### src/rtl/gpio_pkg.sv
// Register map offsets and word geometry shared by the Wishbone GPIO block.
package gpio_pkg;

    localparam int WORD_W = 32;

    localparam logic [7:0] OFS_OUT_LO = 8'h00;
    localparam logic [7:0] OFS_OUT_HI = 8'h04;
    localparam logic [7:0] OFS_OEB_LO = 8'h08;
    localparam logic [7:0] OFS_OEB_HI = 8'h0C;
    localparam logic [7:0] OFS_IN_LO  = 8'h10;
    localparam logic [7:0] OFS_IN_HI  = 8'h14;
    localparam logic [7:0] OFS_IEN_LO = 8'h18;
    localparam logic [7:0] OFS_IEN_HI = 8'h1C;
    localparam logic [7:0] OFS_IST_LO = 8'h20;
    localparam logic [7:0] OFS_IST_HI = 8'h24;

    // Expands Wishbone byte selects into a per-bit write mask.
    function automatic logic [WORD_W-1:0] lane_mask(input logic [3:0] sel);
        logic [WORD_W-1:0] m;
        for (int b = 0; b < 4; b++) begin
            m[8*b +: 8] = {8{sel[b]}};
        end
        return m;
    endfunction

endpackage

### src/rtl/gpio_sync_edge.sv
// Two-flop pad synchronizer with rising-edge detect, gated until a reset settle count saturates.
// Latency: sync_o 2 cycles after a pad change; rise_o asserted combinationally in the following cycle.
// Backpressure: none, free-running every cycle.
module gpio_sync_edge #(
    parameter int W = 1
) (
    input  logic         clk_i,
    input  logic         rst_i,
    input  logic [W-1:0] async_i,
    output logic [W-1:0] sync_o,
    output logic [W-1:0] rise_o
);

    logic [W-1:0] meta_q;
    logic [W-1:0] sync_q;
    logic [W-1:0] prev_q;
    logic [1:0]   settle_q;

    always_ff @(posedge clk_i or posedge rst_i) begin
        if (rst_i) begin
            meta_q   <= '0;
            sync_q   <= '0;
            prev_q   <= '0;
            settle_q <= 2'd0;
        end else begin
            meta_q <= async_i;
            sync_q <= meta_q;
            prev_q <= sync_q;
            if (settle_q != 2'd3) begin
                settle_q <= settle_q + 2'd1;
            end
        end
    end

    // Pads already high at reset look like a rise once; the settle count hides that.
    assign sync_o = sync_q;
    assign rise_o = (settle_q == 2'd3) ? (sync_q & ~prev_q) : '0;

endmodule

### src/rtl/gpio_wb_ctrl.sv
// Wishbone slave GPIO: output/enable registers, synchronized inputs, rising-edge status with W1C and level irq.
// Latency: ack one cycle after selection; pad rise reaches status in 3 cycles, irq_o in 4.
// Backpressure: none; a held strobe is acked every second cycle since the ack blocks reselection.
module gpio_wb_ctrl
    import gpio_pkg::*;
#(
    parameter logic [31:0] BASE_ADDR = 32'h3000_0000,
    parameter int          NGPIO     = 38
) (
    input  logic             clk_i,
    input  logic             rst_i,
    input  logic             wbs_stb_i,
    input  logic             wbs_cyc_i,
    input  logic             wbs_we_i,
    input  logic [3:0]       wbs_sel_i,
    input  logic [31:0]      wbs_dat_i,
    input  logic [31:0]      wbs_adr_i,
    output logic             wbs_ack_o,
    output logic [31:0]      wbs_dat_o,
    input  logic [NGPIO-1:0] gpio_i,
    output logic [NGPIO-1:0] gpio_o,
    output logic [NGPIO-1:0] gpio_oeb_no,
    output logic             irq_o
);

    logic [NGPIO-1:0]  out_q, oeb_q, ien_q, ist_q;
    logic [NGPIO-1:0]  in_sync, rise;
    logic [NGPIO-1:0]  wdata, wmask_lo, wmask_hi;
    logic [NGPIO-1:0]  m_out, m_oeb, m_ien, m_ist;
    logic [WORD_W-1:0] lmask, rd_dat;
    logic [7:0]        ofs;
    logic              hit, wr;

    gpio_sync_edge #(.W(NGPIO)) u_sync (
        .clk_i   (clk_i),
        .rst_i   (rst_i),
        .async_i (gpio_i),
        .sync_o  (in_sync),
        .rise_o  (rise)
    );

    assign ofs   = wbs_adr_i[7:0];
    assign hit   = wbs_cyc_i && wbs_stb_i && (wbs_adr_i[31:8] == BASE_ADDR[31:8]) && !wbs_ack_o;
    assign wr    = hit && wbs_we_i;
    assign lmask = lane_mask(wbs_sel_i);

    // Map the 32-bit bus word onto pad bits: LO covers [31:0], HI covers [NGPIO-1:32].
    always_comb begin
        for (int i = 0; i < NGPIO; i++) begin
            wdata[i]    = wbs_dat_i[i % WORD_W];
            wmask_lo[i] = (i < WORD_W) && lmask[i % WORD_W];
            wmask_hi[i] = (i >= WORD_W) && lmask[i % WORD_W];
        end
    end

    function automatic logic [NGPIO-1:0] word_mask(input logic en, input logic [7:0] at,
                                                   input logic [7:0] lo_ofs, input logic [7:0] hi_ofs,
                                                   input logic [NGPIO-1:0] lo_m, input logic [NGPIO-1:0] hi_m);
        if (!en)          return '0;
        if (at == lo_ofs) return lo_m;
        if (at == hi_ofs) return hi_m;
        return '0;
    endfunction

    function automatic logic [WORD_W-1:0] hi_word(input logic [NGPIO-1:0] v);
        return WORD_W'(v[NGPIO-1:WORD_W]);
    endfunction

    assign m_out = word_mask(wr, ofs, OFS_OUT_LO, OFS_OUT_HI, wmask_lo, wmask_hi);
    assign m_oeb = word_mask(wr, ofs, OFS_OEB_LO, OFS_OEB_HI, wmask_lo, wmask_hi);
    assign m_ien = word_mask(wr, ofs, OFS_IEN_LO, OFS_IEN_HI, wmask_lo, wmask_hi);
    assign m_ist = word_mask(wr, ofs, OFS_IST_LO, OFS_IST_HI, wmask_lo, wmask_hi);

    always_comb begin
        rd_dat = '0;
        case (ofs)
            OFS_OUT_LO: rd_dat = out_q[WORD_W-1:0];
            OFS_OUT_HI: rd_dat = hi_word(out_q);
            OFS_OEB_LO: rd_dat = oeb_q[WORD_W-1:0];
            OFS_OEB_HI: rd_dat = hi_word(oeb_q);
            OFS_IN_LO:  rd_dat = in_sync[WORD_W-1:0];
            OFS_IN_HI:  rd_dat = hi_word(in_sync);
            OFS_IEN_LO: rd_dat = ien_q[WORD_W-1:0];
            OFS_IEN_HI: rd_dat = hi_word(ien_q);
            OFS_IST_LO: rd_dat = ist_q[WORD_W-1:0];
            OFS_IST_HI: rd_dat = hi_word(ist_q);
            default:    rd_dat = '0;
        endcase
    end

    always_ff @(posedge clk_i or posedge rst_i) begin
        if (rst_i) begin
            out_q     <= '0;
            oeb_q     <= '1;
            ien_q     <= '0;
            ist_q     <= '0;
            irq_o     <= 1'b0;
            wbs_ack_o <= 1'b0;
            wbs_dat_o <= '0;
        end else begin
            wbs_ack_o <= hit;
            wbs_dat_o <= (hit && !wbs_we_i) ? rd_dat : '0;
            out_q     <= (out_q & ~m_out) | (wdata & m_out);
            oeb_q     <= (oeb_q & ~m_oeb) | (wdata & m_oeb);
            ien_q     <= (ien_q & ~m_ien) | (wdata & m_ien);
            // A same-cycle edge re-sets a bit the W1C is clearing.
            ist_q     <= (ist_q & ~(m_ist & wdata)) | rise;
            irq_o     <= |(ist_q & ien_q);
        end
    end

    assign gpio_o      = out_q;
    assign gpio_oeb_no = oeb_q;

endmodule

### config.mk
export PLATFORM = ihp-sg13g2
export DESIGN_NAME = gpio_wb_ctrl
export DESIGN_NICKNAME = d
export VERILOG_FILES = /design/src/rtl/gpio_pkg.sv /design/src/rtl/gpio_sync_edge.sv /design/src/rtl/gpio_wb_ctrl.sv
export SDC_FILE = /design/constraint.sdc
export NUM_CORES = 1
export LEC_CHECK = 0
export BUFFER_PORTS_ARGS = -buffer_cell sg13g2_buf_2
export CAP_MARGIN = 30
export CORE_ASPECT_RATIO = 0.9
export CORE_MARGIN = 20
export CORE_UTILIZATION = 36
export DETAILED_ROUTE_END_ITERATION = 12
export SLEW_MARGIN = 10
export SYNTH_ARGS = -nofsm -noshare
export SYNTH_HDL_FRONTEND = slang
export SYNTH_SLANG_ARGS = --single-unit
### constraint.sdc
create_clock -name clk_i -period 8.3 [get_ports clk_i]
set_input_delay 1.66 -clock clk_i [delete_from_list [all_inputs] [get_ports clk_i]]
set_output_delay 1.66 -clock clk_i [all_outputs]
set_load 0.005 [all_outputs]
# After elaboration in Yosys (flattened, before gate mapping)
# Cells that the tools add are included.
[op_classes]
mul = 0
n_mux = 44
n_shift = 0
n_reduce_logical = 9
eq_ne = 12
div = 0
order_cmp = 0
n_bitwise = 19
addsub = 1
[ops]
columns = ["cell", "count"]
rows = [
  ["two-way mux 38 bit", 22],
  ["bitwise AND 38 bit", 10],
  ["case mux 32 bit (10 select lines)", 1],
  ["NOT 38 bit", 5],
  ["OR 38 bit", 4],
  ["OR reduction 38 bit", 1],
  ["equality test 8 x 5 -> 1 bit, second input constant", 4],
  ["two-way mux 32 bit", 1],
  ["equality test 24 x 22 -> 1 bit, second input constant", 1],
  ["two-way mux 1 bit", 20],
  ["equality test 8 x 4 -> 1 bit, second input constant", 2],
  ["equality test 8 x 6 -> 1 bit, second input constant", 2],
  ["equality test 8 x 3 -> 1 bit, second input constant", 1],
  ["logical NOT 8 bit", 1],
  ["logical AND 1 bit", 5],
  ["adder 2 x 1 -> 2 bit, second input constant", 1],
  ["equality test 2 bit, second input constant", 1],
  ["logical NOT 1 bit", 2],
  ["inequality test 2 bit, second input constant", 1],
]
[totals]
regBits = 302
mem_bits_rw = 0
romBits = 0
mem_count = 0
output_inout_bits = 110
latch_bits = 0
word_cells = 96
input_bits = 111

# Depth between registers and ports, before layout
# Gate-level depths: netlist of run 1.
[depth]
word_depth = 14
ltp_mapped = 9
ltp_nobuf = 5

# Modules after synthesis
# A second synthesis of run 1 with hierarchy kept.
[unflattened]
cells_unflattened = 946
hier_area_um2 = 22196.4
[modules_own_cells]
columns = ["mod", "cells_per_inst", "area_per_inst_um2", "instances", "seq_area_each_um2"]
rows = [
  ["gpio_wb_ctrl", 746, 15711.8, 1, 9111.9],
  ["gpio_sync_edge", 200, 6484.7, 1, 5682.7],
]

# Worst setup path before layout of run 1
# No wires, ideal clock.
[synth_path]
path_type = "input to register"
start = "input wbs_cyc_i"
end = "register ien_q[32]"
path_buffers = 2
t_required_ps = 8178
path_slack_ps = 5475
setup_time_ps = 122
t_arrival_ps = 2702
path_stages = 7
path_cell_list = "nor2b_2 > nand4_1 > buf_4 > nor4_2 > and4_1 > buf_8 > mux2_1"
[synth_via]
elab_chain_len = 8
word_cells_on_any_way = 9
classes_between = "mux: 1; bitwise: 4; reduce/logical: 4"
[synth_rtl]
columns = ["item", "line_no", "source"]
rows = [
  ["from (decl)", "gpio_wb_ctrl.sv:13", "input logic wbs_cyc_i,"],
  ["logical AND 1 bit * (3 in series)", "gpio_wb_ctrl.sv:43", "assign hit = wbs_cyc_i && wbs_stb_i && (wbs_adr_i[31:8] == BASE_ADDR[31:8]) && !wbs_ack_o;"],
  ["logical AND 1 bit *", "gpio_wb_ctrl.sv:44", "assign wr = hit && wbs_we_i;"],
  ["two-way mux 38 bit *", "gpio_wb_ctrl.sv:60", "if (at == lo_ofs) return lo_m;"],
  ["NOT 38 bit", "gpio_wb_ctrl.sv:105", "ien_q <= (ien_q & ~m_ien) | (wdata & m_ien);"],
  ["bitwise AND 38 bit", "gpio_wb_ctrl.sv:105", ""],
  ["OR 38 bit *", "gpio_wb_ctrl.sv:105", ""],
  ["to (signal assigned)", "gpio_wb_ctrl.sv:105", ""],
  ["to (decl)", "gpio_wb_ctrl.sv:26", "logic [NGPIO-1:0] out_q, oeb_q, ien_q, ist_q;"],
]
# Every way passes the cells marked *; elsewhere a longest branch is shown, timed or not.
# A chain may end at the register's enable or synchronous reset.

# Worst setup path in the final report of run 1
[layout_path]
start = "input wbs_adr_i[5]"
end = "register wbs_dat_o[15]"
[layout_via]
elab_chain_len = 3
word_cells_on_any_way = 12
classes_between = "eq/ne: 9; mux: 2; reduce/logical: 1"
[layout_rtl]
columns = ["item", "line_no", "source"]
rows = [
  ["from (decl)", "gpio_wb_ctrl.sv:17", "input logic [31:0] wbs_adr_i,"],
  ["equality test 8 x 6 -> 1 bit, or another cell as far along", "gpio_wb_ctrl.sv:76", "case (ofs)"],
  ["case mux 32 bit (10 select lines) *", "gpio_wb_ctrl.sv:76", ""],
  ["two-way mux 32 bit *", "gpio_wb_ctrl.sv:102", "wbs_dat_o <= (hit && !wbs_we_i) ? rd_dat : '0;"],
  ["to (signal assigned)", "gpio_wb_ctrl.sv:102", ""],
  ["to (decl)", "gpio_wb_ctrl.sv:19", "output logic [31:0] wbs_dat_o,"],
]
# Marks and branches as above.

==> results.cfg, run 1 <==
[run_status]
status = finished, final reports clean

[worst_setup_path]
cp-start-kind = input port
endpoint = wbs_dat_o[15]$_DFF_PP0_
critPathMaxFanout = 8
cpMaxStageDelayCell = nand3_1
cpMostUsedCell = buf_1
rr_worst_depth = 5
max_stage_delay_ns = 0.57
arrival_ns = 3.58
r2r-end = ien_q[31]$_DFF_PP0_
r2r_start = wbs_ack_o$_DFF_PP0_
end_kind = flop
cp.required_ns = 8.47
setup.worst_path.start = wbs_adr_i[5]
worstPathCellList = buf_2, nor4_2, nand3_1, buf_1, buf_1, buf_1, nor2_1, a221oi_1, a21oi_1
rrSetupSlack_ns = 6.21
crit_type = in -> reg

[place]
gp_congestion = 0.513
portBuffers = 220
hpwl_mm = 40.7
dpl_cell_area_mm2 = 0.0242

[cells_and_area]
drive_gt1_share_pct = 22.1
insertedDiodeCount = 0
fin_area_mm2 = 0.0262
fill_cells = 3500
layout.nets = 1397
syn_to_final_growth_pct = 18.2

[drt]
routedWlPerCell_um = 39.7
ant_nets = 0
wl_metal2_mm = 26.3
drc = 0
drt_iter0_drc = 426
drt-total-wl_mm = 51.1
wl_metal4_mm = 1.41
avgViaCountPerCell = 6.68
vias = 8597
metal3_length_mm = 23.4
drt-pass1-iter-count = 5

[cts]
post_cts_resized = 0
cts_buffer_depth = 3
cts_htree_levels = 3
postCtsSetupBuffers = 0
cts-hold-fix-buffers = 0
cts_buffers = 47
cts_tree = built
path_clk_slew_ns = 0.03
clk_latency_ns = 0.31
clockRootBuffer = buf_8
cts.sinks = 302

[sta]
fin_skew_ns = 0.0125
fin_crit_ns = 3.41
grt_setup_unrepaired = false
finalSetupViolations = 0
hold_viol = 0
drv_fanout = 0
final-max-slew-violation-count = 0
tns_ns = 0
slew_headroom_pct = 68.3
fmax_mhz = 293
finalCritPeriodShare_pct = 41.1
tightest_slew_ns = 0.794

[pwr]
irDropWorstVdd_mv = 0.899
clkPwrFrac_pct = 36.9
comb_power_share_pct = 2.2
switching_power_uw = 461
power_density_mw_per_mm2 = 123
swShare_pct = 14.3
p_total_mw = 3.22
internal_power_mw = 2.75
power_frac_seq_pct = 60.9
leakage_nw = 2300

[synthesis]
synth-compound-area-share_pct = 10.6
synth_cell_type_count = 29
synth_area_mm2 = 0.0222
synth_xor_area_share_pct = 0
ys_seq_area_share_pct = 66.7
ys_warn_count = 1
synth.area.mux_share_pct = 8.28
synth_comb_area_leader = compound AO/OA/AOI/OAI gates
syn_avg_cell_area_um2 = 22.4
dominantRegCellSynth = dfrbpq_1
ys_ff_latch = 302
synth-simple-area-share_pct = 9.27
synth_cells = 989
synth_nets = 1100

[global_routing]
grt_usage_pct = 7.84
overflow = 0
grt_max_degree = 9
antenna_found_initial = 0
grt_pass1_vias = 9102
grt_pass1_wl_mm = 73.5

[floorplan]
initial_core_util_pct = 36.8
num_rows = 61
taps = 0
ioPinCount = 221
die_x_um = 302
die_h_um = 275
design.die.area_mm2 = 0.0831
core_area_mm2 = 0.0602

[worst_hold_path]
hp-class = reg -> reg
holdPathStages = 0

[run]
max_cap_violations = 0
==> layout by cell type, fill, tap and decap left out, types with 3 or more instances in the layout <==
master and n:
nand2_1 40, buf_8 9, and2_1 12, and3_1 8
a21o_1 18, a22oi_1 53, nand3_1 23, dfrbpq_1 302
nand4_1 18, nor2b_1 6, a221oi_1 30, nor4_1 5
buf_1 100, nand2_2 3, buf_16 40, a21oi_1 36
nor4_2 8, and4_1 7, inv_1 75, buf_2 220
nor2_1 41, nand2b_1 23, o21ai_1 87, mux2_1 97
nor3_1 18
==> power by group through the flow <==
stage,registers [mW],clock network (mW),logic [mW]
3_3_place_gp,1.97,0,0.0686
4_1_cts,1.96,1.19,0.0700
5_1_grt,1.96,1.24,0.0760
6_report,1.96,1.19,0.0699
3_5_place_dp,1.97,0,0.0697
2_1_floorplan,2.00,0,0.0317
==> routing by layer <==
| metal | GRT usage (%) | part of all wire (%) |
|---|---|---|
| Metal3 | 13.0 | 46 |
| Metal4 | 0.107 | 2.8 |
| Metal5 | 0 | 0.025 |
| Metal2 | 18.7 | 51 |
==> per-stage QoR <==
step / hold WS (ns) / std cells / utilization (%) / worst slack [ns]
floorplan: 0.184 / 989 / - / 1.34
global placement: 0.185 / 1237 / 40.1 / 4.60
detailed placement: 0.184 / 1237 / 40.1 / 4.57
CTS: 0.188 / 1287 / 43.5 / 4.89
global route: 0.188 / 1287 / 43.5 / 4.75
finish: 0.186 / 1287 / 43.5 / 4.89
==> kinds of logic (layout without fill, tap and decap cells) <==
group                  after synthesis  count (layout)
flip-flops                         302             302
AO/OA/AOI/OAI                      224             224
AND/OR/NAND/NOR                    217             217
buffers and inverters              147             445
multiplexers                        99              99
==> registers in the layout, indices dropped and copies added, names as in the netlist, 2 cells and up <==
| signal | count |
|---|---|
| wbs_dat_o | 32 |
| u_sync.sync_o | 38 |
| u_sync.meta_q | 38 |
| gpio_o | 38 |
| gpio_oeb_no | 38 |
| ist_q | 38 |
| u_sync.prev_q | 38 |
| ien_q | 38 |
| u_sync.settle_q | 2 |
==> synthesized netlist by cell type (all sizes together) (7+ instances only) <==
| cell | number | share of area (%) |
|---|---|---|
| a21oi | 36 | 1.5 |
| buf | 72 | 3.3 |
| nand2b | 23 | 0.94 |
| a21o | 18 | 1.0 |
| nand4 | 18 | 0.88 |
| nor2 | 41 | 1.3 |
| dfrbpq | 302 | 67 |
| and3 | 8 | 0.46 |
| nor4 | 13 | 1.0 |
| mux2 | 97 | 7.9 |
| nor3 | 20 | 0.88 |
| o21ai | 87 | 3.6 |
| and2 | 12 | 0.49 |
| nand3 | 23 | 0.94 |
| nand2 | 43 | 1.5 |
| inv | 75 | 1.8 |
| a221oi | 30 | 2.0 |
| nor2b | 7 | 0.30 |
| a22oi | 53 | 2.6 |
| and4 | 7 | 0.46 |
==> how the worst min path moves through the flow <==
stage	startpoint	to	slack, ns
4_1_cts	u_sync.meta_q[18]$_DFF_PP0_	u_sync.sync_o[18]$_DFF_PP0_	0.19
5_1_grt	u_sync.meta_q[1]$_DFF_PP0_	u_sync.sync_o[1]$_DFF_PP0_	0.19
2_1_floorplan	u_sync.meta_q[0]$_DFF_PP0_	u_sync.sync_o[0]$_DFF_PP0_	0.18
3_5_place_dp	u_sync.meta_q[24]$_DFF_PP0_	u_sync.sync_o[24]$_DFF_PP0_	0.18
6_report	u_sync.meta_q[1]$_DFF_PP0_	u_sync.sync_o[1]$_DFF_PP0_	0.19
3_3_place_gp	u_sync.meta_q[32]$_DFF_PP0_	u_sync.sync_o[32]$_DFF_PP0_	0.18
==> critical path: cells and delay by family <==
| family | cells | cell delay, ns |
|---|---|---|
| simple gates | 3 | 1.00 |
| buf+inv | 4 | 0.76 |
| compound gates | 2 | 0.16 |
==> cell type report <==
class / instances / area [um^2] / share of cell area (%)
clock buffer: 49 / 2030 / 7.73
multi-input combinational: 540 / 6250 / 23.8
inverter: 75 / 408 / 1.56
timing repair buffer: 320 / 2720 / 10.4
sequential: 302 / 14800 / 56.5
clock inverter: 1 / 7.26 / 0.0277
Power figures use the tool's default switching activity.
==> run 2, diff against run 1 <==
clock period = 3.2 ns   (was 8.3 ns; I/O delays follow)
==> run 2 against run 1 <==
Global-route usage is 0.15 points higher. Critical path depth shrank 3. Combinational power rose to 2.6 times the previous value. Sequential share of layout area fell by 0.14 points. Die area unchanged. Register-to-register slack got worse by 5.0 ns. Hold slack improved by 0.0011 ns. Wire length rose by 1.7%. Clock power rose to 2.6 times the previous value. First-iteration DRC count increased by 39%. Critical path type unchanged. Critical endpoint is now gpio_o[30]$_DFF_PP0_. Largest cell class unchanged. Largest power group unchanged. Highest routed layer unchanged.
==> results.cfg, run 2 (synthesis gave the netlist of run 1 again) <==
[cells_and_area]
syn_to_final_growth_pct = 18.5
final_cell_mix = 302 x dfrbpq_1, 225 x buf_2, 102 x buf_1, 97 x mux2_1, 87 x o21ai_1
final_common_cell = dfrbpq_1
layout.nets = 1404
fin_area_mm2 = 0.0263
post-route-util_pct = 43.6
drive_gt1_share_pct = 22.4
insertedDiodeCount = 0

[drt]
avgViaCountPerCell = 6.78
ant_nets = 0
drt_iter0_drc = 594
routedWlPerCell_um = 40.2
drt-total-wl_mm = 52.0
drc = 0
drt-pass1-iter-count = 4
vias = 8777

[run]
max_cap_violations = 0

[worst_setup_path]
setup.worst_path.start = wbs_adr_i[30]
cp-start-kind = input port
critPathMaxFanout = 8
r2r_start = wbs_ack_o$_DFF_PP0_
cp.required_ns = 3.38
crit_type = in -> reg
end_kind = flop
arrival_ns = 2.39

[global_routing]
antenna_found_initial = 0
grt_pass1_vias = 9286
grt_pass1_wl_mm = 75.1
grt_usage_pct = 7.99
overflow = 0
grt_max_degree = 9

[floorplan]
ioPinCount = 221
core_area_mm2 = 0.0602
die_x_um = 302
num_rows = 61
initial_core_util_pct = 36.8
taps = 0
die_h_um = 275
design.die.area_mm2 = 0.0831

[cts]
cts_tree = built
clk_latency_ns = 0.31
post_cts_resized = 0
cts_htree_levels = 3
cts_buffer_depth = 3
cts.sinks = 302
path_clk_slew_ns = 0.03
postCtsSetupBuffers = 0
cts_buffers = 47
clockRootBuffer = buf_8
cts-hold-fix-buffers = 0

[worst_hold_path]
worstHoldStart = u_sync.meta_q[13]$_DFF_PP0_
hp-class = reg -> reg

[pwr]
irDropWorstVdd_mv = 3.80
leakage_nw = 2300
power_density_mw_per_mm2 = 318

[place]
dpl_cell_area_mm2 = 0.0242
hpwl_mm = 40.9
portBuffers = 220
gp_congestion = 0.517

[sta]
finalCritPeriodShare_pct = 69.0
finalSetupViolations = 0
fin_crit_ns = 2.21
fmax_mhz = 453
drv_fanout = 0
tightest_slew_ns = 0.508
slew_headroom_pct = 79.7
grt_setup_unrepaired = false
tns_ns = 0
fin_skew_ns = 0.0101
final-max-slew-violation-count = 0
hold_viol = 0

[run_status]
status = finished, final reports clean
==> run 2: cell count changes in the layout (fill, tap and decap cells not counted) <==
cell	delta
buf_1	+2
buf_2	+5
inv_1	-1
inv_4	+1
==> run 2: power breakdown <==
group | total [mW] | internal [mW] | switching [mW]
registers | 5.08 | 5.06 | 0.0196
clock network | 3.09 | 2.02 | 1.07
logic | 0.182 | 0.0665 | 0.115
total | 8.35 | 7.14 | 1.21
==> run 2: area by class of cell <==
class,instances,area (um^2)
clock buffers,49,2030
clock inverters,1,7.26
fillers,3468,33900
inverters,75,414
multi-input cells,540,6250
flip-flops and latches,302,14800
repair buffers,327,2780
==> run 2: layer usage <==
| metal | GRT usage [%] | part of all wire, % | wire [um] | up-vias |
|---|---|---|---|---|
| Metal1 | - | - | - | 4346 |
| Metal4 | 0.0559 | 3.2 | 1650 | 2 |
| Metal3 | 13.2 | 45 | 23600 | 236 |
| Metal5 | 0 | 0.017 | 9 | - |
| Metal2 | 19.2 | 51 | 26700 | 4193 |
==> run 2: critical path, cell delays in order <==
cell and delay (ns):
buf_2 0.06, nor4_2 0.19, nand4_1 0.40, nor4_2 0.39, nand2_1 0.49, mux2_1 0.22
==> run 2: per-stage QoR <==
| step | hold slack, ns | setup WS (ns) | instances | power, mW |
|---|---|---|---|---|
| 3_5_place_dp | 0.184 | 0.686 | 1244 | 5.30 |
| 6_report | 0.187 | 0.992 | 1294 | 8.35 |
| 5_1_grt | 0.193 | 0.911 | 1294 | 8.51 |
| 4_1_cts | 0.190 | 1.02 | 1294 | 8.38 |
| 3_3_place_gp | 0.184 | 0.756 | 1244 | 5.29 |
| 2_1_floorplan | 0.184 | 1.04 | 989 | 5.20 |
==> run 2: worst paths after layout <==
check                           cells past startpoint                           to  slack [ns]
worst min-delay path                                0  u_sync.sync_o[13]$_DFF_PP0_        0.19
max in group asynchronous                           6    gpio_oeb_no[18]$_DFF_PP1_        1.71
worst max-delay path                                6         gpio_o[30]$_DFF_PP0_        0.99
worst min register to register                      0  u_sync.sync_o[13]$_DFF_PP0_        0.19
min in group asynchronous                           2  u_sync.prev_q[29]$_DFF_PP0_        0.59
worst max register to register                      5         gpio_o[30]$_DFF_PP0_        1.21
==> run 3, diff against run 2 <==
clock period = 1.8 ns   (was 3.2 ns; I/O delays follow)
==> run 3 against run 2 <==
Final cell count grew 3.6%. Die area is the same. Power grew 78%. Critical path depth grew 1. Via count grew 0.11%. Hold slack lost 0.050 ns. Wire length grew 1.1%. Setup slack lost 0.72 ns.
==> results.cfg, run 3 (synthesis gave the netlist of run 1 again) <==
[run_status]
status = finished, final reports clean

[drt]
avgViaCountPerCell = 6.56
ant_nets = 0
wl_metal2_mm = 26.8
vias = 8787
drt-pass1-iter-count = 5
drt_iter0_drc = 508
routedWlPerCell_um = 39.2
wl_metal4_mm = 1.94
drt-total-wl_mm = 52.6
metal3_length_mm = 23.8
drc = 0

[cells_and_area]
final_common_cell = dfrbpq_1
fill_cells = 3432
finalNonFillerCells = 1340
insertedDiodeCount = 0
syn_to_final_growth_pct = 21.3
fin_area_mm2 = 0.0269
final_cell_mix = 302 x dfrbpq_1, 238 x buf_2, 109 x buf_1, 97 x mux2_1, 87 x o21ai_1
drive_gt1_share_pct = 24.6
layout.nets = 1450

[sta]
fmax_mhz = 654
fin_crit_ns = 1.53
finalSetupViolations = 0
setup_slack_ns = 0.271
final-max-slew-violation-count = 0
fin_skew_ns = 0.0129
drv_fanout = 0
tns_ns = 0
hold_viol = 0
finalCritPeriodShare_pct = 84.9
tightest_slew_ns = 0.291
slew_headroom_pct = 88.4
grt_setup_unrepaired = false

[cts]
clk_latency_ns = 0.31
cts_htree_levels = 3
cts.sinks = 302
cts-hold-fix-buffers = 0
path_clk_slew_ns = 0.03
cts_buffers = 47
cts_tree = built
postCtsSetupBuffers = 0
cts_buffer_depth = 3
post_cts_resized = 0
clockRootBuffer = buf_8

[global_routing]
grt_max_degree = 9
grt_usage_pct = 8.16
overflow = 0
grt_pass1_vias = 9422
grt_pass1_wl_mm = 76.4
antenna_found_initial = 0

[pwr]
irDropWorstVdd_mv = 9.64
power_density_mw_per_mm2 = 552
p_total_mw = 14.9
leakage_nw = 2270

[floorplan]
core_area_mm2 = 0.0602
die_x_um = 302
initial_core_util_pct = 36.8
ioPinCount = 221
taps = 0
design.die.area_mm2 = 0.0831
num_rows = 61
die_h_um = 275

[worst_setup_path]
critPathMaxFanout = 7
cp-start-kind = flop
cpMaxStageDelayCell = nor4_2
worstPathCellList = nor4_2, nand4_1, buf_1, nor4_2, buf_2, nand3_1, a21o_1
arrival_ns = 1.72
cpMostUsedCell = nor4_2
end_kind = flop
cp.required_ns = 1.99
critPathBufInv = 2
crit_type = reg -> reg
path_delay_family = simple AND/OR/NAND/NOR gates
max_stage_delay_ns = 0.29

[place]
gp_congestion = 0.529
portBuffers = 220
dpl_cell_area_mm2 = 0.0249
place_ws_ns = -0.0211
dp_cells = 1290
hpwl_mm = 41.7

[worst_hold_path]
hp-class = in -> reg

[run]
max_cap_violations = 0
[run 3: changes by cell type in the layout (fill, tap and decap cells not counted), sizes merged]
cell	before	now
buf	376	422
[run 3: final timing paths]
check	slack, ns	cells after the start	endpoint	from
max	0.27	7	ist_q[17]$_DFF_PP0_	wbs_ack_o$_DFF_PP0_
min	0.14	1	u_sync.meta_q[15]$_DFF_PP0_	gpio_i[15]
max reg2reg	0.27	7	ist_q[17]$_DFF_PP0_	wbs_ack_o$_DFF_PP0_
min reg2reg	0.19	0	u_sync.sync_o[31]$_DFF_PP0_	u_sync.meta_q[31]$_DFF_PP0_
max in group asynchronous	0.87	5	gpio_oeb_no[20]$_DFF_PP1_	rst_i
min in group asynchronous	0.28	2	u_sync.meta_q[34]$_DFF_PP0_	rst_i
[run 3: cell type report]
| type | count | area [um^2] | area share, % |
|---|---|---|---|
| clock buffer | 49 | 2030 | 7.53 |
| clock inverter | 1 | 7.26 | 0.0270 |
| inverter | 75 | 421 | 1.56 |
| multi-input combinational | 540 | 6250 | 23.2 |
| sequential | 302 | 14800 | 55.0 |
| timing repair buffer | 373 | 3410 | 12.7 |
[run 3: where the power goes]
group / internal, mW / total (mW) / switching [mW]
clock: 3.59 / 5.49 / 1.91
sequential: 8.99 / 9.03 / 0.0353
combinational: 0.126 / 0.335 / 0.209
total: 12.7 / 14.9 / 2.15
[run 3: stage by stage]
step	hold WS (ns)	util, %
after floorplan	0.184	-
after global routing	0.0893	44.7
after CTS	0.104	44.7
after detailed placement	0.184	41.3
after global placement	0.185	41.3
final	0.137	44.7
[run 3: metal layers]
layer | up-vias | GRT usage, % | share of wire, %
Metal1 | 4439 | - | -
Metal2 | 4133 | 19.3 | 51
Metal3 | 208 | 13.5 | 45
Metal4 | 7 | 0.366 | 3.7
Metal5 | - | 0 | 0.093
